$ cat src/rtl/tictactoe_board.sv
// -----------------------------------------------------------------------------
// tictactoe_board
//
// Game-state engine for a two-player tic-tac-toe. Takes move requests from
// the button controller, validates them against the current board and turn,
// places marks, detects wins and draws, and auto-plays the lowest-index empty
// cell when the player to move idles for TURN_TIMEOUT cycles.
//
// Ports
//   Clk           in   system clock, rising edge
//   rst           in   asynchronous, active-low reset
//   playX         in   X move request level (acted on at its 0->1 edge)
//   playO         in   O move request level (acted on at its 0->1 edge)
//   position[3:0] in   target cell 0..8 row-major; 9..15 invalid
//   board[17:0]   out  cell i at board[2i+1:2i]: 00 empty, 01 X, 10 O
//   who[1:0]      out  01 X to move, 10 O to move, 00 game over
//   illegal_move  out  one-cycle pulse on a rejected move
//   winner[1:0]   out  00 none, 01 X, 10 O, 11 draw
//   game_over     out  high once the game has ended
//   move_count    out  marks placed so far, 0..9
//   timeout       out  one-cycle pulse when an auto-move is made
//
// All outputs are registered.
// -----------------------------------------------------------------------------
module tictactoe_board #(
  parameter int unsigned TURN_TIMEOUT = 32'd500_000_000
) (
  input  logic        Clk,
  input  logic        rst,
  input  logic        playX,
  input  logic        playO,
  input  logic [3:0]  position,
  output logic [17:0] board,
  output logic [1:0]  who,
  output logic        illegal_move,
  output logic [1:0]  winner,
  output logic        game_over,
  output logic [3:0]  move_count,
  output logic        timeout
);

  typedef enum logic [1:0] {
    S_WAIT      = 2'd0,
    S_CHECK     = 2'd1,
    S_GAME_OVER = 2'd2
  } state_e;

  localparam logic [1:0] MARK_NONE   = 2'b00;
  localparam logic [1:0] MARK_X      = 2'b01;
  localparam logic [1:0] MARK_O      = 2'b10;
  localparam logic [1:0] RESULT_DRAW = 2'b11;

  // A disabled timeout still needs a legal (1-bit) timer vector.
  localparam int unsigned TW = (TURN_TIMEOUT == 0) ? 1 : $clog2(TURN_TIMEOUT + 1);
  localparam logic [TW-1:0] TIMER_LAST = TW'(TURN_TIMEOUT - 1);
  localparam logic [TW-1:0] TIMER_MAX  = {TW{1'b1}};

  // ---------------------------------------------------------------------------
  // Helpers
  // ---------------------------------------------------------------------------

  // True when mark m occupies any complete row, column or diagonal.
  function automatic logic has_line(input logic [17:0] b, input logic [1:0] m);
    logic [8:0] own;
    for (int i = 0; i < 9; i++) begin
      own[i] = (b[2*i +: 2] == m);
    end
    return (own[0] & own[1] & own[2]) |
           (own[3] & own[4] & own[5]) |
           (own[6] & own[7] & own[8]) |
           (own[0] & own[3] & own[6]) |
           (own[1] & own[4] & own[7]) |
           (own[2] & own[5] & own[8]) |
           (own[0] & own[4] & own[8]) |
           (own[2] & own[4] & own[6]);
  endfunction

  // Lowest-index empty cell; scanning downward lets the lowest hit win.
  function automatic logic [3:0] first_empty(input logic [17:0] b);
    logic [3:0] idx;
    idx = 4'd0;
    for (int i = 8; i >= 0; i--) begin
      if (b[2*i +: 2] == MARK_NONE) idx = 4'(i);
    end
    return idx;
  endfunction

  // ---------------------------------------------------------------------------
  // State
  // ---------------------------------------------------------------------------
  state_e          state_q,      state_d;
  logic [17:0]     board_q,      board_d;
  logic [1:0]      who_q,        who_d;
  logic [1:0]      winner_q,     winner_d;
  logic [3:0]      move_count_q, move_count_d;
  logic            illegal_q,    illegal_d;
  logic            timeout_q,    timeout_d;
  logic            game_over_q,  game_over_d;
  logic [TW-1:0]   timer_q,      timer_d;
  logic            play_x_q,     play_o_q;

  // ---------------------------------------------------------------------------
  // Request decode
  // ---------------------------------------------------------------------------
  logic       req_x, req_o;
  logic       cur_req, other_req;
  logic       pos_empty;
  logic       legal;
  logic       reject;
  logic       timer_expired;
  logic [3:0] auto_cell;

  assign req_x = playX & ~play_x_q;
  assign req_o = playO & ~play_o_q;

  // Only the player whose turn it is gets evaluated; the other request can
  // only ever produce a rejection, and only when it arrives alone.
  assign cur_req   = (who_q == MARK_X) ? req_x : req_o;
  assign other_req = (who_q == MARK_X) ? req_o : req_x;

  always_comb begin
    pos_empty = 1'b0;
    for (int i = 0; i < 9; i++) begin
      if (position == 4'(i)) pos_empty = (board_q[2*i +: 2] == MARK_NONE);
    end
  end

  assign legal         = cur_req & pos_empty;
  assign reject        = (cur_req & ~pos_empty) | (other_req & ~cur_req);
  assign timer_expired = (TURN_TIMEOUT != 0) && (timer_q == TIMER_LAST);
  assign auto_cell     = first_empty(board_q);

  // ---------------------------------------------------------------------------
  // Next-state logic
  // ---------------------------------------------------------------------------
  always_comb begin
    // NOTE: every signal written here gets a default first so no path leaves
    // it unassigned, which would otherwise infer a latch.
    state_d      = state_q;
    board_d      = board_q;
    who_d        = who_q;
    winner_d     = winner_q;
    move_count_d = move_count_q;
    timer_d      = timer_q;
    game_over_d  = game_over_q;
    illegal_d    = 1'b0;
    timeout_d    = 1'b0;

    unique case (state_q)
      S_WAIT: begin
        // Saturate so a disabled timeout never wraps the counter.
        if (timer_q != TIMER_MAX) timer_d = timer_q + TW'(1);

        if (legal) begin
          for (int i = 0; i < 9; i++) begin
            if (position == 4'(i)) board_d[2*i +: 2] = who_q;
          end
          move_count_d = move_count_q + 4'd1;
          state_d      = S_CHECK;
        end else begin
          illegal_d = reject;
          if (timer_expired) begin
            for (int i = 0; i < 9; i++) begin
              if (auto_cell == 4'(i)) board_d[2*i +: 2] = who_q;
            end
            move_count_d = move_count_q + 4'd1;
            timeout_d    = 1'b1;
            state_d      = S_CHECK;
          end
        end
      end

      S_CHECK: begin
        // who_q still names the player who just moved.
        if (has_line(board_q, who_q)) begin
          winner_d    = who_q;
          who_d       = MARK_NONE;
          game_over_d = 1'b1;
          state_d     = S_GAME_OVER;
        end else if (move_count_q == 4'd9) begin
          winner_d    = RESULT_DRAW;
          who_d       = MARK_NONE;
          game_over_d = 1'b1;
          state_d     = S_GAME_OVER;
        end else begin
          who_d   = (who_q == MARK_X) ? MARK_O : MARK_X;
          timer_d = '0;
          state_d = S_WAIT;
        end
      end

      S_GAME_OVER: begin
        // Terminal until reset.
      end

      default: begin
        state_d = S_WAIT;
      end
    endcase
  end

  // ---------------------------------------------------------------------------
  // Registers
  // ---------------------------------------------------------------------------
  always_ff @(posedge Clk or negedge rst) begin
    if (!rst) begin
      state_q      <= S_WAIT;
      board_q      <= '0;
      who_q        <= MARK_X;
      winner_q     <= MARK_NONE;
      move_count_q <= 4'd0;
      illegal_q    <= 1'b0;
      timeout_q    <= 1'b0;
      game_over_q  <= 1'b0;
      timer_q      <= '0;
      play_x_q     <= 1'b0;
      play_o_q     <= 1'b0;
    end else begin
      // NOTE: non-blocking assignments so every register samples the values
      // from before this edge, independent of statement order.
      state_q      <= state_d;
      board_q      <= board_d;
      who_q        <= who_d;
      winner_q     <= winner_d;
      move_count_q <= move_count_d;
      illegal_q    <= illegal_d;
      timeout_q    <= timeout_d;
      game_over_q  <= game_over_d;
      timer_q      <= timer_d;
      // Edge-detect copies track the inputs in every state so a level held
      // through CHECK or GAME_OVER never turns into a late request.
      play_x_q     <= playX;
      play_o_q     <= playO;
    end
  end

  assign board        = board_q;
  assign who          = who_q;
  assign winner       = winner_q;
  assign move_count   = move_count_q;
  assign illegal_move = illegal_q;
  assign timeout      = timeout_q;
  assign game_over    = game_over_q;

endmodule

$ cat config.mk
export PLATFORM = ihp-sg13g2
export DESIGN_NAME = tictactoe_board
export DESIGN_NICKNAME = d
export VERILOG_FILES = /design/src/rtl/tictactoe_board.sv
export SDC_FILE = /design/constraint.sdc
export NUM_CORES = 1
export LEC_CHECK = 0
export BUFFER_PORTS_ARGS = -buffer_cell sg13g2_buf_2
export CAP_MARGIN = 30
export CORE_MARGIN = 20
export CORE_UTILIZATION = 55
export DETAILED_ROUTE_END_ITERATION = 10
export GPL_TIMING_DRIVEN = 0
export PLACE_DENSITY_LB_ADDON = 0.25
export SLEW_MARGIN = 25
export SYNTH_ARGS = -nofsm -noshare
export SYNTH_HDL_FRONTEND = slang
export SYNTH_SLANG_ARGS = --single-unit
$ cat constraint.sdc
create_clock -name Clk -period 1.85 [get_ports Clk]
set_input_delay 0.2775 -clock Clk [delete_from_list [all_inputs] [get_ports Clk]]
set_output_delay 0.2775 -clock Clk [all_outputs]
set_load 0.05 [all_outputs]
$ cat ihp-sg13g2_excerpts/config.mk
# From ihp-sg13g2/config.mk (excerpt)
# A value set with ?= is a default, which the design's own settings replace.
export DONT_USE_CELLS += \
sg13g2_lgcp_1 \
sg13g2_sighold \
sg13g2_slgcp_1 \
sg13g2_dfrbp_2
export IO_PLACER_V ?= Metal2
export IO_PLACER_H ?= Metal3
export CORE_MARGIN ?= 17.5
export PLACE_DENSITY ?= 0.65
export MIN_ROUTING_LAYER    ?= Metal2
export MAX_ROUTING_LAYER    ?= Metal5
$ cat ihp-sg13g2_excerpts/tech.lef
# From ihp-sg13g2/lef/sg13g2_tech.lef (excerpt)
LAYER Metal1
  TYPE ROUTING ;
  DIRECTION HORIZONTAL ;
  PITCH 0.42 ;
  WIDTH 0.16 ;
END Metal1
LAYER Metal2
  TYPE ROUTING ;
  DIRECTION VERTICAL ;
  PITCH 0.48 ;
  WIDTH 0.20 ;
END Metal2
LAYER Metal3
  TYPE ROUTING ;
  DIRECTION HORIZONTAL ;
  PITCH 0.42 ;
  WIDTH 0.20 ;
END Metal3
LAYER Metal4
  TYPE ROUTING ;
  DIRECTION VERTICAL ;
  PITCH 0.48 ;
  WIDTH 0.20 ;
END Metal4
LAYER Metal5
  TYPE ROUTING ;
  DIRECTION HORIZONTAL ;
  PITCH 0.42 ;
  WIDTH 0.20 ;
END Metal5
# From ihp-sg13g2/lef/sg13g2_stdcell.lef (excerpt)
SITE CoreSite
  CLASS CORE ;
  SIZE 0.48 BY 3.78 ;
END CoreSite
$ cat ihp-sg13g2_excerpts/setRC.tcl
# From ihp-sg13g2/setRC.tcl (excerpt)
# Resistance in kohm and capacitance in pF, per um of wire. Final timing uses extracted values instead.
set_layer_rc -layer Metal2 -resistance 2.53519E-03 -capacitance 1.69121E-04
set_layer_rc -layer Metal3 -resistance 1.54329E-03 -capacitance 1.82832E-04
set_layer_rc -layer Metal4 -resistance 6.31424E-04 -capacitance 1.66454E-04
set_layer_rc -layer Metal5 -resistance 6.84051E-04 -capacitance 8.57431E-05
set_wire_rc -signal -resistance 2.07259E-03 -capacitance 1.73072E-04
set_wire_rc -clock -resistance 2.48603E-03 -capacitance 1.44812E-04
$ cat ihp-sg13g2_excerpts/cells.lib
/* Parts of the Liberty data used for synthesis and timing (excerpt, values as in the source). It
   holds, for a selection of cell families, the type with the most instances after synthesis of the
   first run. It also covers part of the worst setup path after synthesis of the first run. Delay
   tables are given for some arcs of that path, cut to the rows and columns near its slews and
   loads. Of an arc's conditions, only those that set its delay on the path are kept. Everything
   else is left out. */
/* ihp-sg13g2/lib/sg13g2_stdcell_typ_1p20V_25C.lib */
library (sg13g2_stdcell_typ_1p20V_25C) {
  delay_model : table_lookup;
  capacitive_load_unit (1,pf);
  leakage_power_unit : "1pW";
  time_unit : "1ns";
  voltage_unit : "1V";
  nom_temperature : 25;
  nom_voltage : 1.2;
  operating_conditions (sg13g2_stdcell_typ_1p20V_25C) {
    process : 1;
    temperature : 25;
    voltage : 1.2;
  }
  lu_table_template (TIMING_DELAY_7x7ds1) {
    variable_1 : input_net_transition;
    variable_2 : total_output_net_capacitance;
  }
  cell (sg13g2_a221oi_1) {
    area : 14.5152;
    pin (Y) {
      direction : "output";
      function : "!((A1*A2)+(B1*B2)+C1)";
      max_capacitance : 0.3;
      timing () {
        related_pin : "B2";
        timing_sense : negative_unate;
        timing_type : combinational;
        when : "(A1 * !A2 * B1 * !C1)";
        cell_rise (TIMING_DELAY_7x7ds1) {
          index_1 ("0.0186, 0.0966");
          index_2 ("0.001, 0.0234, 0.039");
          values ( \
            "0.107336, 0.3069, 0.444153", \
            "0.136267, 0.33759, 0.475176" \
          );
        }
      }
    }
    pin (A1) {
      direction : "input";
      capacitance : 0.00296655;
    }
    pin (A2) {
      direction : "input";
      capacitance : 0.00300247;
    }
    pin (B1) {
      direction : "input";
      capacitance : 0.00292453;
    }
    pin (B2) {
      direction : "input";
      capacitance : 0.00302059;
    }
    pin (C1) {
      direction : "input";
      capacitance : 0.0028559;
    }
  }
  cell (sg13g2_buf_4) {
    area : 14.5152;
    pin (X) {
      direction : "output";
      function : "A";
      max_capacitance : 1.2;
      timing () {
        related_pin : "A";
        timing_sense : positive_unate;
        timing_type : combinational;
        cell_rise (TIMING_DELAY_7x7ds1) {
          index_1 ("0.0186, 0.0966, 0.174, 0.3294, 0.6408");
          index_2 ("0.001, 0.0936, 0.156");
          values ( \
            "0.0708627, 0.146472, 0.190494", \
            "0.112562, 0.189354, 0.233147", \
            "0.142069, 0.221334, 0.264958", \
            "0.186016, 0.270647, 0.313167", \
            "0.250398, 0.343617, 0.387176" \
          );
        }
      }
    }
    pin (A) {
      direction : "input";
      capacitance : 0.00370215;
    }
  }
  cell (sg13g2_dfrbpq_1) {
    area : 48.9888;
    cell_leakage_power : 510.516;
    pin (Q) {
      direction : "output";
      function : "IQ";
      max_capacitance : 0.3;
      timing () {
        related_pin : "CLK";
        timing_sense : non_unate;
        timing_type : rising_edge;
        cell_rise (TIMING_DELAY_7x7ds1) {
          index_1 ("0.0186, 0.0966");
          index_2 ("0.0234, 0.039, 0.0648, 0.108");
          values ( \
            "0.221556, 0.264872, 0.336742, 0.456284", \
            "0.259702, 0.303134, 0.374646, 0.494267" \
          );
        }
      }
    }
    pin (CLK) {
      direction : "input";
      capacitance : 0.00276968;
    }
    pin (D) {
      direction : "input";
      capacitance : 0.00141962;
    }
    pin (RESET_B) {
      direction : "input";
      capacitance : 0.00508666;
    }
    ff (IQ,IQN) {
      clear : "RESET_B'";
      clocked_on : "CLK";
      next_state : "D";
    }
  }
  cell (sg13g2_mux2_1) {
    area : 18.144;
    pin (X) {
      direction : "output";
      function : "(!S*A0)+(S*A1)";
      max_capacitance : 0.3;
      timing () {
        related_pin : "S";
        timing_sense : negative_unate;
        timing_type : combinational;
        when : "(A0 * !A1)";
        cell_fall (TIMING_DELAY_7x7ds1) {
          index_1 ("0.0186, 0.0966, 0.174");
          index_2 ("0.001, 0.0234, 0.039");
          values ( \
            "0.138607, 0.204684, 0.240811", \
            "0.171992, 0.237997, 0.274246", \
            "0.193266, 0.259153, 0.295551" \
          );
        }
      }
    }
    pin (A0) {
      direction : "input";
      capacitance : 0.00278055;
    }
    pin (A1) {
      direction : "input";
      capacitance : 0.00288461;
    }
    pin (S) {
      direction : "input";
      capacitance : 0.00505031;
    }
  }
  cell (sg13g2_nand2_1) {
    area : 7.2576;
    cell_leakage_power : 81.2456;
    pin (Y) {
      direction : "output";
      function : "!(A*B)";
      max_capacitance : 0.3;
    }
    pin (A) {
      direction : "input";
      capacitance : 0.00288593;
    }
    pin (B) {
      direction : "input";
      capacitance : 0.00297812;
    }
  }
  cell (sg13g2_nand2b_1) {
    area : 9.072;
    pin (Y) {
      direction : "output";
      function : "!(!A_N*B)";
      max_capacitance : 0.3;
      timing () {
        related_pin : "B";
        timing_sense : negative_unate;
        timing_type : combinational;
        cell_rise (TIMING_DELAY_7x7ds1) {
          index_1 ("0.0186, 0.0966, 0.174");
          index_2 ("0.001, 0.0234");
          values ( \
            "0.0261567, 0.0904872", \
            "0.0523392, 0.133828", \
            "0.0661732, 0.168479" \
          );
        }
      }
    }
    pin (A_N) {
      direction : "input";
      capacitance : 0.00224218;
    }
    pin (B) {
      direction : "input";
      capacitance : 0.00302537;
    }
  }
  cell (sg13g2_nor2_1) {
    area : 7.2576;
    pin (Y) {
      direction : "output";
      function : "!(A+B)";
      max_capacitance : 0.3;
      timing () {
        related_pin : "A";
        timing_sense : negative_unate;
        timing_type : combinational;
        cell_fall (TIMING_DELAY_7x7ds1) {
          index_1 ("0.0186, 0.0966, 0.174");
          index_2 ("0.001, 0.0234, 0.039");
          values ( \
            "0.025147, 0.0766595, 0.111257", \
            "0.0514367, 0.123247, 0.160424", \
            "0.0665129, 0.158645, 0.202051" \
          );
        }
      }
    }
    pin (A) {
      direction : "input";
      capacitance : 0.00304068;
    }
    pin (B) {
      direction : "input";
      capacitance : 0.00291906;
    }
  }
  cell (sg13g2_o21ai_1) {
    area : 9.072;
    cell_leakage_power : 126.64;
    pin (Y) {
      direction : "output";
      function : "!((A1+A2)*B1)";
      max_capacitance : 0.3;
    }
    pin (A1) {
      direction : "input";
      capacitance : 0.00337155;
    }
    pin (A2) {
      direction : "input";
      capacitance : 0.0033406;
    }
    pin (B1) {
      direction : "input";
      capacitance : 0.00320963;
    }
  }
}
== After elaboration in Yosys (flattened, before gate mapping) ==
Cells that the tools add are included.

* Flip-flop bits (word level): 62
* Word-level logic and storage cells: 199

* Add/subtract/negate cells: 2
* Eq/ne operators: 44
* Muxes and demuxes: 63
* Bitwise gates (word level): 34
* Reduce and logical (&&, ||, !) cells: 37

{| class="wikitable"
|+ Operator list
! operator !! count
|-
| 2-to-1 mux 29 bit || 3
|-
| one-hot mux 29 bit (2 select lines) || 1
|-
| 2-to-1 mux 2 bit || 27
|-
| 2-to-1 mux 4 bit || 11
|-
| AND reduction 4 bit || 10
|-
| 2-to-1 mux 18 bit || 2
|-
| == test 4 x 3 -> 1 bit, second input constant || 8
|-
| adder 29 x 1 -> 29 bit, second input constant || 1
|-
| == test 29 bit, second input constant || 1
|-
| != test 29 bit, second input constant || 1
|-
| nonzero test 2 bit || 12
|-
| bitwise AND 1 bit || 21
|-
| logical NOT 2 bit || 10
|-
| == test 2 bit || 9
|-
| 2-to-1 mux 1 bit || 18
|-
| != test 2 x 1 -> 1 bit, second input constant || 9
|-
| == test 4 x 2 -> 1 bit, second input constant || 4
|-
| == test 4 bit, second input constant || 3
|-
| == test 4 x 1 -> 1 bit, second input constant || 2
|-
| logical NOT 4 bit || 2
|-
| OR 1 bit || 8
|-
| != test 2 bit, second input constant || 3
|-
| one-hot mux 2 bit (3 select lines) || 1
|-
| AND reduction 2 bit || 3
|-
| 5 further kinds || 10
|}

== Longest topological paths before layout ==
Gate-level depths: netlist of the first run.

* Depth after elaboration: 15
* Mapped depth: 11

== Worst setup path before layout of the first run ==
No wires, ideal clock.

* Path type: register -> register
* From: reg board_q[4], in the netlist board[4]
* To: reg board_q[1], in the netlist board[1]
* Data arrival time: 1.398 ns
* Data required time: 1.732 ns
* Path slack: 0.334 ns
* Cell stages (with the launch flop): 10
* Clock period less this slack: 1.516 ns
* Cells stage by stage: dfrbpq_1 -> buf_4 -> nor2_1 -> mux2_1 -> a221oi_1 -> nand3_1 -> nand2b_1 -> buf_4 -> mux2_1 -> mux2_1

* Word-level cells in the longest chain between the ends: 11
* Elaborated cells on any way between the ends: 18
* Those cells by class: eq/ne (1); mux (11); bitwise (1); reduce/logical (5)

{| class="wikitable"
|+ Ends and longest elaborated chain
! element !! RTL line !! source
|-
| start, declared || 92 || <nowiki>logic [17:0] board_q, board_d;</nowiki>
|-
| start signal, assigned || 222 || <nowiki>board_q <= board_d;</nowiki>
|-
| logical NOT 2 bit * || 83, 124 ||
|-
| 2-to-1 mux 1 bit (7 in series) || 124 || <nowiki>if (position == 4'(i)) pos_empty = (board_q[2*i +: 2] == MARK_NONE);</nowiki>
|-
| bitwise AND 1 bit || 128 || <nowiki>assign legal = cur_req & pos_empty;</nowiki>
|-
| != test 2 x 1 -> 1 bit (no source line) or nonzero test 2 bit (tied branches) || -- ||
|-
| AND reduction 4 bit (no source line) || -- ||
|}

Every way passes the cells marked *; elsewhere a longest branch is shown, timed or not.
A chain may end at the register's enable or synchronous reset.

== Final worst setup path of the first run ==
* From: reg timer_q[0]
* To: reg board_q[14], in the netlist board[14]

* Word-level cells in the longest chain between the ends: 3

{| class="wikitable"
|+ Ends and longest elaborated chain
! element !! RTL line !! source
|-
| start, declared || 99 || <nowiki>logic [TW-1:0] timer_q, timer_d;</nowiki>
|-
| start signal, assigned || 229 || <nowiki>timer_q <= timer_d;</nowiki>
|-
| == test 29 bit || 130 || <nowiki>assign timer_expired = (TURN_TIMEOUT != 0) && (timer_q == TIMER_LAST);</nowiki>
|-
| nonzero test 2 bit (no source line) || -- ||
|-
| AND reduction 4 bit (no source line) || -- ||
|}

Every way passes these cells.

== The excerpt's cells in the synthesized netlist of the first run ==
{| class="wikitable"
|+ Instances and area
! library cell !! count !! area (µm²)
|-
| dfrbpq_1 || 62 || 3037.3
|-
| o21ai_1 || 42 || 381.0
|-
| nand2_1 || 37 || 268.5
|-
| nor2_1 || 33 || 239.5
|-
| mux2_1 || 16 || 290.3
|-
| nand2b_1 || 12 || 108.9
|-
| buf_4 || 9 || 130.6
|-
| a221oi_1 || 8 || 116.1
|-
| other types (28) || 235 || 2583.5
|-
| total || 454 || 7155.8
|}

== Cell delays on the worst setup path before layout of the first run ==
No wires, ideal clock.

* Path type: register -> register
* Launch clock arrival: 0.0000 ns

{| class="wikitable"
|+ Arcs
! library cell !! timing arc !! transitions !! slew at the input (ns) !! fanout !! load capacitance (pF) !! cell delay (ns)
|-
| dfrbpq_1 || CLK to Q || rise to rise || 0.0000 || 2 || 0.0539 || 0.2972
|-
| buf_4 || A to X || rise to rise || 0.2252 || 8 || 0.0248 || 0.1773
|-
| nor2_1 || A to Y || rise to fall || 0.0504 || 4 || 0.0116 || 0.0641
|-
| mux2_1 || A0 to X || fall to fall || 0.0514 || 1 || 0.0030 || 0.1170
|-
| a221oi_1 || B2 to Y || fall to rise || 0.0367 || 2 || 0.0058 || 0.1570
|-
| nand3_1 || A to Y || rise to fall || 0.1422 || 1 || 0.0029 || 0.0925
|-
| nand2b_1 || B to Y || fall to rise || 0.0701 || 1 || 0.0039 || 0.0531
|-
| buf_4 || A to X || rise to rise || 0.0405 || 10 || 0.0488 || 0.1217
|-
| mux2_1 || S to X || rise to fall || 0.0650 || 2 || 0.0100 || 0.1850
|-
| mux2_1 || S to X || fall to rise || 0.0554 || 1 || 0.0014 || 0.1326
|}

* Data arrival time: 1.3976 ns
* Data required time: 1.7317 ns
* Path slack: 0.3341 ns

==> results of run 1 <==
placed cells by master, fill, tap and decap left out, drive strengths merged:
master	count
a21o	17
a21oi	9
a221oi	8
a22oi	5
and2	15
and3	8
and4	4
buf	117
dfrbpq	62
inv	22
mux2	17
nand2	37
nand2b	12
nand3	25
nand3b	7
nand4	18
nor2	33
nor2b	14
nor3	15
nor4	11
o21ai	42
or2	23
or3	3
or4	3
xnor2	8
xor2	4
final timing paths:
kind                       slack [ns]  cells after the start          start            end
setup / recovery                  0.1                     12     timer_q[0]      board[14]
hold / removal                   0.04                      1          playO       play_o_q
setup reg to reg                  0.1                     12     timer_q[0]      board[14]
hold reg to reg                  0.30                      1  move_count[3]  move_count[3]
max in group asynchronous        1.04                      4            rst    timer_q[26]
min in group asynchronous        0.41                      3            rst     timer_q[4]
cell type report:
class	instances	area share, %
multi-input combinational	338	43.2
sequential	62	37.3
timing repair buffer	66	6.91
buffer	34	6.24
clock buffer	17	4.81
inverter	20	1.36
clock inverter	2	0.134
power breakdown:
part,switching [µW],internal (µW)
logic,770,547
clock network,373,654
registers,119,2090
total,1260,3290
registers in the layout, indices dropped and copies added, names as in the netlist:
| name | cells |
|---|---|
| board | 18 |
| game_over | 1 |
| illegal_move | 1 |
| move_count | 4 |
| play_o_q | 1 |
| play_x_q | 1 |
| state_q | 2 |
| timeout | 1 |
| timer_q | 29 |
| who | 2 |
| winner | 2 |
critical path, cell delays in order (launching register included):
cell and delay (ns):
dfrbpq_1 0.19, buf_8 0.09, nand4_1 0.08, buf_2 0.12, or2_1 0.12, or4_1 0.26
a21oi_2 0.08, and2_2 0.12, buf_8 0.07, buf_1 0.15, and2_2 0.15, buf_8 0.09
a21o_1 0.11
metrics by stage:
step	total power [µW]	hold slack, ns	setup WS (ns)	setup TNS [ns]
after floorplan	3130	0.281	0.334	0
after global placement	3420	0.275	0.277	0
after detailed placement	3500	0.298	-0.151	-1.99
after CTS	4540	0.0283	0.0124	0
after global routing	4740	0.0130	-0.000393	-0.000393
final	4550	0.0408	0.0987	0
layer usage:
metal / share of wire [%] / up-vias / track usage (%)
Metal3: 46 / 120 / 13.8
Metal2: 50 / 1626 / 21.2
Metal1: - / 1807 / -
Metal5: 0 / - / 0
Metal4: 4.0 / 0 / 0.136
repair_timing:
item	CTS	global route
setup endpoints to repair	21	46
gates resized for setup	3	9
pin swaps	1	3
setup buffers	1	5
cells by family after synthesis:
group           count (synthesis)  synth area share (%)
compound gates                 81                  12.0
simple gates                  228                  30.1
xor+xnor                       12                  2.43
mux                            17                  4.34
buf+inv                        54                  8.65
flops                          62                  42.4
==> results.md, run 1 <==
* Outcome: complete, but fails checks
* Violated checks: fanout limit
* Measured slew at the worst slew-check pin at 0.278 ns
* Top-area cell type share of the netlist area at 42.4%
* Detailed Route Iter0 Violations at 323
* Arr. time, crit path at 1.96 ns
* Clock Tree Buf Depth at 2
* Top_reg_cell synth: dfrbpq_1
* Final antenna-violating net count at 0
* Crit start category: flip-flop
* WL Metal4 at 569 µm
* Register area share after synthesis at 42.4%
* Die height at 154 µm
* Nets at 547
* Critical path class: reg -> reg
* Minimum clock period at 1.75 ns
* Initial Utilization at 57.4%
* Seq cells post-synth at 62
* Max-fanout violation count at 1
* Post-DP Area at 0.00765 mm²
* Worst hold path class: in -> reg
* P_leak at 0.319 µW
* Clock slew seen by the registers of the worst setup and hold paths at 0.03 ns
* Fmax at 0.571 GHz
* Placeable Area at 0.0125 mm²
* Filler cell count at 649
* Dominant cell by count in the synthesized netlist: dfrbpq_1
* Initial antenna violation count at 0
* DR DRC count at 0
* Post-route cell area at 0.00814 mm²
* Avg Cell Area, Syn at 15.8 µm²
* Via count at 3,553
* Root Buffer: buf_4
* Worst-Skew Late Latency at 0.33 ns
* Layout cell share with drive strength beyond 1 at 20.4%
* Largest cells by area after synthesis: dfrbpq_1 (42%), o21ai_1 (5.3%), mux2_1 (4.1%)
* Detailed Routing Iterations Pass 1 at 4
* Non-filler cells, final at 539
* Clk_skew at 0.00264 ns
* I/O Buffers at 35
* Pwr Density at 559 mW/mm²
* Pin count of the biggest net entering global routing at 17
* CTS Sinks at 62
* # Max-Cap Violations at 0
* Num rows at 29
* Placed Cells at 514
* Final wirelength at 14,300 µm
* CP max FO at 8
* Synthesis Warnings at 1
* First-pass GRT wire length at 23,100 µm
* WL Metal2 at 7190 µm
* Final Hold Vio Count at 0
* I/O pins at 37
* Largest area contributor in the netlist: dfrbpq_1
* Period Utilization, post-route at 94.7%
* Worst rel slew slack at 88.9%
* Total die area at 0.0237 mm²
* Commonest cells in the netlist: dfrbpq_1 (62), o21ai_1 (42), nand2_1 (37), nor2_1 (33), nand3_1 (25)
* P&R area growth vs syn at 13.8%
* DR WL Metal3 at 6540 µm
* Total CTS buffers at 17
* Fin util at 65.3%
* Hold_buf cts at 0
* Tapcells at 0
* GRT overflow at 0
* GP Congestion at 0.502
* Element type at the critical path end: flip-flop
* Post-Synthesis Cells at 454
* Pins Over Slew Limit at 0
* Gr usage total at 8.55%
* TritonCTS clock tree: done
* # setup viols final at 0
* Die width at 154 µm
* Area of the multi-input gates at 0.00352 mm²
* Cell Area, Synth at 0.00716 mm²
* Req. time, crit path at 2.06 ns
* Synth Net Count at 462
* Vias in the first global route at 3,574
* ANT cells at 0
* Vias per cell at 6.59
* Avg WL per Cell at 26.5 µm
* H-tree levels at 4
* Yosys cell types at 36
* Worst VDD drop at 9.66 mV
* Register area at 0.00304 mm²
* DP HPWL at 10,900 µm
Note: power is estimated with default switching activity, not from simulation.
==> inputs of run 2 (changes only) <==
CELL_PAD_IN_SITES_DETAIL_PLACEMENT = 0   (was not set)
CELL_PAD_IN_SITES_GLOBAL_PLACEMENT = 2   (was not set)
CORE_MARGIN = 22   (was 20)
CORE_UTILIZATION = 40   (was 55)
==> results.md, run 2 (synthesis gave the netlist of run 1 again) <==
* Clock Tree Buf Depth at 2
* Fmax at 0.580 GHz
* Detailed Route Iter0 Violations at 176
* Placeable Area at 0.0177 mm²
* Clk_skew at 0.00332 ns
* I/O pins at 37
* CP max FO at 8
* Worst slack, placed at -0.207 ns
* Vias per cell at 6.33
* Critical path class: reg -> reg
* First-pass GRT wire length at 23,500 µm
* Commonest non-fill, non-tap cells in the layout: dfrbpq_1 (62), buf_2 (53), o21ai_1 (42), nand2_1 (37), nor2_1 (32)
* Non-filler cells, final at 543
* Crit start category: flip-flop
* Num rows at 35
* DR WL Metal3 at 7300 µm
* Die height at 178 µm
* Initial Utilization at 40.5%
* I/O Buffers at 35
* Hold path depth at 1
* Detailed Routing Iterations Pass 1 at 4
* Tapcells at 0
* Minimum clock period at 1.72 ns
* Vias in the first global route at 3,569
* Final antenna-violating net count at 0
* Worst VDD drop at 26.6 mV
* Element type at the critical path end: flip-flop
* Nets at 551
* Avg WL per Cell at 27.3 µm
* Register area at 0.00304 mm²
* # setup viols final at 0
* Max-fanout violation count at 1
* Via count at 3,438
* Root Buffer: buf_4
* P&R area growth vs syn at 14.6%
* Total CTS buffers at 17
* GRT overflow at 0
* Fin util at 46.5%
* P_leak at 0.629 µW
* Pin count of the biggest net entering global routing at 17
* Initial antenna violation count at 0
* Top Layer Used: Metal5
* Layout cell share with drive strength beyond 1 at 20.8%
* Largest reg by FF count: timer_q
* Pins Over Slew Limit at 0
* CTS Sinks at 62
* Worst-Skew Late Latency at 0.33 ns
* Req. time, crit path at 2.06 ns
* Measured slew at the worst slew-check pin at 0.273 ns
* FF-to-FF path depth at 13
* TritonCTS clock tree: done
* Die width at 178 µm
* Arr. time, crit path at 1.93 ns
* Hold_buf cts at 0
* Worst rel slew slack at 89.1%
* # Max-Cap Violations at 0
* Outcome: complete, but fails checks
* H-tree levels at 4
* Max reg flops at 29
* Pwr Density at 556 mW/mm²
* Final Hold Vio Count at 0
* GP Congestion at 0.496
* ANT cells at 0
* Worst setup margin at 0.126 ns
* Clock slew seen by the registers of the worst setup and hold paths at 0.03 ns
* Violated checks: fanout limit
* Area of the multi-input gates at 0.00353 mm²
* Gr usage total at 6.62%
* WL Metal4 at 228 µm
* DP HPWL at 11,300 µm
* DR DRC count at 0
* Most common cell after layout, fill and taps aside: dfrbpq_1
* Total die area at 0.0316 mm²
* Placed Cells at 514
* Final hold slack at 0.0518 ns
* WL Metal2 at 7310 µm
* Filler cell count at 1,090
* Worst hold path class: in -> reg
* Period Utilization, post-route at 93.2%
* Final wirelength at 14,800 µm
-- run 2: final cells by class --
class                      count  share of cell area [%]
multi-input combinational    338                    43.0
sequential                    62                    37.0
timing repair buffer          70                    7.52
buffer                        34                    6.19
clock buffer                  17                    4.78
inverter                      20                    1.35
clock inverter                 2                   0.133
-- run 2: report_power, final --
group          switching [µW]  internal (µW)
combinational             769            560
clock                     374            653
sequential                115           2090
-- run 2: worst paths after layout --
| check | slack (ns) | end | startpoint |
|---|---|---|---|
| max | 0.13 | who[1] | who[0] |
| min | 0.05 | play_x_q | playX |
| max reg2reg | 0.13 | who[1] | who[0] |
| max in group asynchronous | 1.04 | timer_q[28] | rst |
| min in group asynchronous | 0.50 | timer_q[12] | rst |
| min reg2reg | 0.28 | game_over | game_over |
-- run 2: per-stage QoR --
step	total power, µW	TNS, ns	cell area [µm²]
2_1_floorplan	3130	0	7160
3_3_place_gp	3460	0	7470
3_5_place_dp	3500	-3.69	7650
4_1_cts	4550	0	8080
5_1_grt	4770	-0.00540	8200
6_report	4560	0	8200
-- run 2: worst max-delay path: stages (launching register included) --
cell and delay, ns:
dfrbpq_1 0.19, buf_8 0.08, buf_8 0.07, buf_2 0.12
nand3b_1 0.09, o21ai_1 0.06, a22oi_1 0.12, nor3_2 0.08
nor4_2 0.21, buf_2 0.14, and2_1 0.08, buf_2 0.08
buf_2 0.14, a21o_1 0.13
-- run 2: metal layers --
layer,global-route usage [%],vias up
Metal5,0,-
Metal3,11.7,53
Metal1,-,1809
Metal4,0,2
Metal2,15.2,1574
-- run 2: timing repair --
action	in CTS	in global routing
pin swaps	1	6
endpoints found under the setup margin	27	49
resized for setup	5	12
setup buffers	2	8
==> inputs of run 3 (changes only) <==
CTS_BUF_LIST = sg13g2_buf_16   (was not set)
==> results.md, run 3 (synthesis gave the netlist of run 1 again) <==
* Detailed Route Iter0 Violations at 166
* Crit start category: flip-flop
* H-tree levels at 4
* Final Hold Vio Count at 0
* Outcome: complete, but fails checks
* Worst-Skew Late Latency at 0.22 ns
* Top Layer Used: Metal5
* WL Metal2 at 7460 µm
* Commonest non-fill, non-tap cells in the layout: dfrbpq_1 (62), buf_2 (52), o21ai_1 (42), nand2_1 (37), nor2_1 (32)
* Clock slew seen by the registers of the worst setup and hold paths at 0.02 ns
* GRT overflow at 0
* Via count at 3,463
* Root Buffer: buf_16
* Worst hold path class: in -> reg
* Clock Tree Buf Depth at 2
* TritonCTS clock tree: done
* # Max-Cap Violations at 0
* Critical path class: reg -> reg
* Element type at the critical path end: flip-flop
* Num rows at 35
* DR WL Metal3 at 7300 µm
* P_leak at 0.618 µW
* Minimum clock period at 1.77 ns
* Die height at 178 µm
* Nets at 550
* Tapcells at 0
* Final wirelength at 15,000 µm
* Violated checks: fanout limit
* Avg WL per Cell at 27.7 µm
* Layout cell share with drive strength beyond 1 at 20.7%
* Pwr Density at 625 mW/mm²
* Crit path cell chain: buf_8, buf_8, buf_2, nand3b_1, o21ai_1, a22oi_1, nor3_2, nor4_2, buf_2, and2_1, buf_2, buf_2, a21o_1
* Largest reg by FF count: timer_q
* Crit path max-delay family: buffers and inverters
* Fmax at 0.564 GHz
* Detailed Routing Iterations Pass 1 at 4
* Sw Pwr at 1380 µW
* Worst path bufs/invs at 6
* Post-DP Area at 0.00765 mm²
* Non-filler cells, final at 542
* Most common cell on crit path: buf_2
* Vias per cell at 6.39
* Worst rel slew slack at 88.9%
* Clk_skew at 0.0118 ns
* CTS Sinks at 62
* First-pass GRT wire length at 23,700 µm
* Total power at 5360 µW
* Measured slew at the worst slew-check pin at 0.279 ns
* Arr. time, crit path at 1.87 ns
* Max reg flops at 29
* Largest stage delay, worst path at 0.23 ns
* GP Congestion at 0.496
* I/O pins at 37
* Gr usage total at 6.72%
* DR DRC count at 0
* Req. time, crit path at 1.95 ns
* Final antenna-violating net count at 0
* Logic pwr share at 25.0%
* Period Utilization, post-route at 95.8%
* Initial Utilization at 40.5%
* Most common cell after layout, fill and taps aside: dfrbpq_1
* Pins Over Slew Limit at 0
* # setup viols final at 0
* Vias in the first global route at 3,565
* Worst VDD drop at 26.5 mV
* DP HPWL at 11,300 µm
* P&R area growth vs syn at 19.8%
* Internal power at 3980 µW
* CP max FO at 8
* Crit path max-delay cell type: nor4_2
* Placeable Area at 0.0177 mm²
* ANT cells at 0
* Total die area at 0.0316 mm²
* Hold_buf cts at 0
* Setup TNS at 0 ns
* WL Metal4 at 250 µm
* Total CTS buffers at 17
* Sw Share at 25.7%
* I/O Buffers at 35
* Placed Cells at 514
* Seq pwr share at 41.2%
* Post-route cell area at 0.00857 mm²
* Initial antenna violation count at 0
* Pin count of the biggest net entering global routing at 17
* Filler cell count at 1,063
* Die width at 178 µm
* Max-fanout violation count at 1
* Clk pwr share at 33.8%
run 3: metal layers:
layer,vias to the layer above,GRT usage [%]
Metal5,-,0
Metal3,62,11.7
Metal1,1811,-
Metal2,1587,15.6
Metal4,3,0
run 3: layout make-up:
| class | count | area, µm² | area share [%] |
|---|---|---|---|
| repair buffers | 69 | 608 | 7.09 |
| clock inverters | 2 | 10.9 | 0.127 |
| inverters | 20 | 111 | 1.29 |
| plain buffers | 34 | 508 | 5.93 |
| clock buffers | 17 | 771 | 9.00 |
| flip-flops and latches | 62 | 3040 | 35.4 |
| multi-input cells | 338 | 3530 | 41.1 |
run 3: per-stage QoR:
stage / worst slack (ns) / utilization (%) / hold WS (ns)
4_1_cts: 0.0112 / 47.9 / 0.154
2_1_floorplan: 0.334 / - / 0.281
3_5_place_dp: -0.207 / 43.4 / 0.276
3_3_place_gp: 0.203 / 42.3 / 0.276
5_1_grt: -0.00526 / 48.6 / 0.149
6_report: 0.0770 / 48.6 / 0.169
run 3: worst paths after layout:
kind / start / endpoint / slack, ns / cells past startpoint
setup / recovery: who[0] / who[1] / 0.08 / 13
hold / removal: playX / play_x_q / 0.17 / 1
setup reg to reg: who[0] / who[1] / 0.08 / 13
hold reg to reg: move_count[3] / move_count[3] / 0.29 / 1
max in group asynchronous: rst / timer_q[28] / 0.93 / 4
min in group asynchronous: rst / timer_q[6] / 0.61 / 3
run 3: timing repair:
action | 4_1_cts | 5_1_grt
setup buffers | 2 | 7
endpoints found under the setup margin | 27 | 51
cloned | 0 | 0
pin swaps | 1 | 4
gates resized for setup | 5 | 11
run 3: power groups by stage:
stage / sequential, µW / clock [µW] / combinational [µW]
after floorplan: 2380 / 0 / 758
after global placement: 2220 / 0 / 1250
after detailed placement: 2220 / 0 / 1280
after CTS: 2210 / 1830 / 1300
after global routing: 2230 / 1900 / 1450
final: 2210 / 1810 / 1340
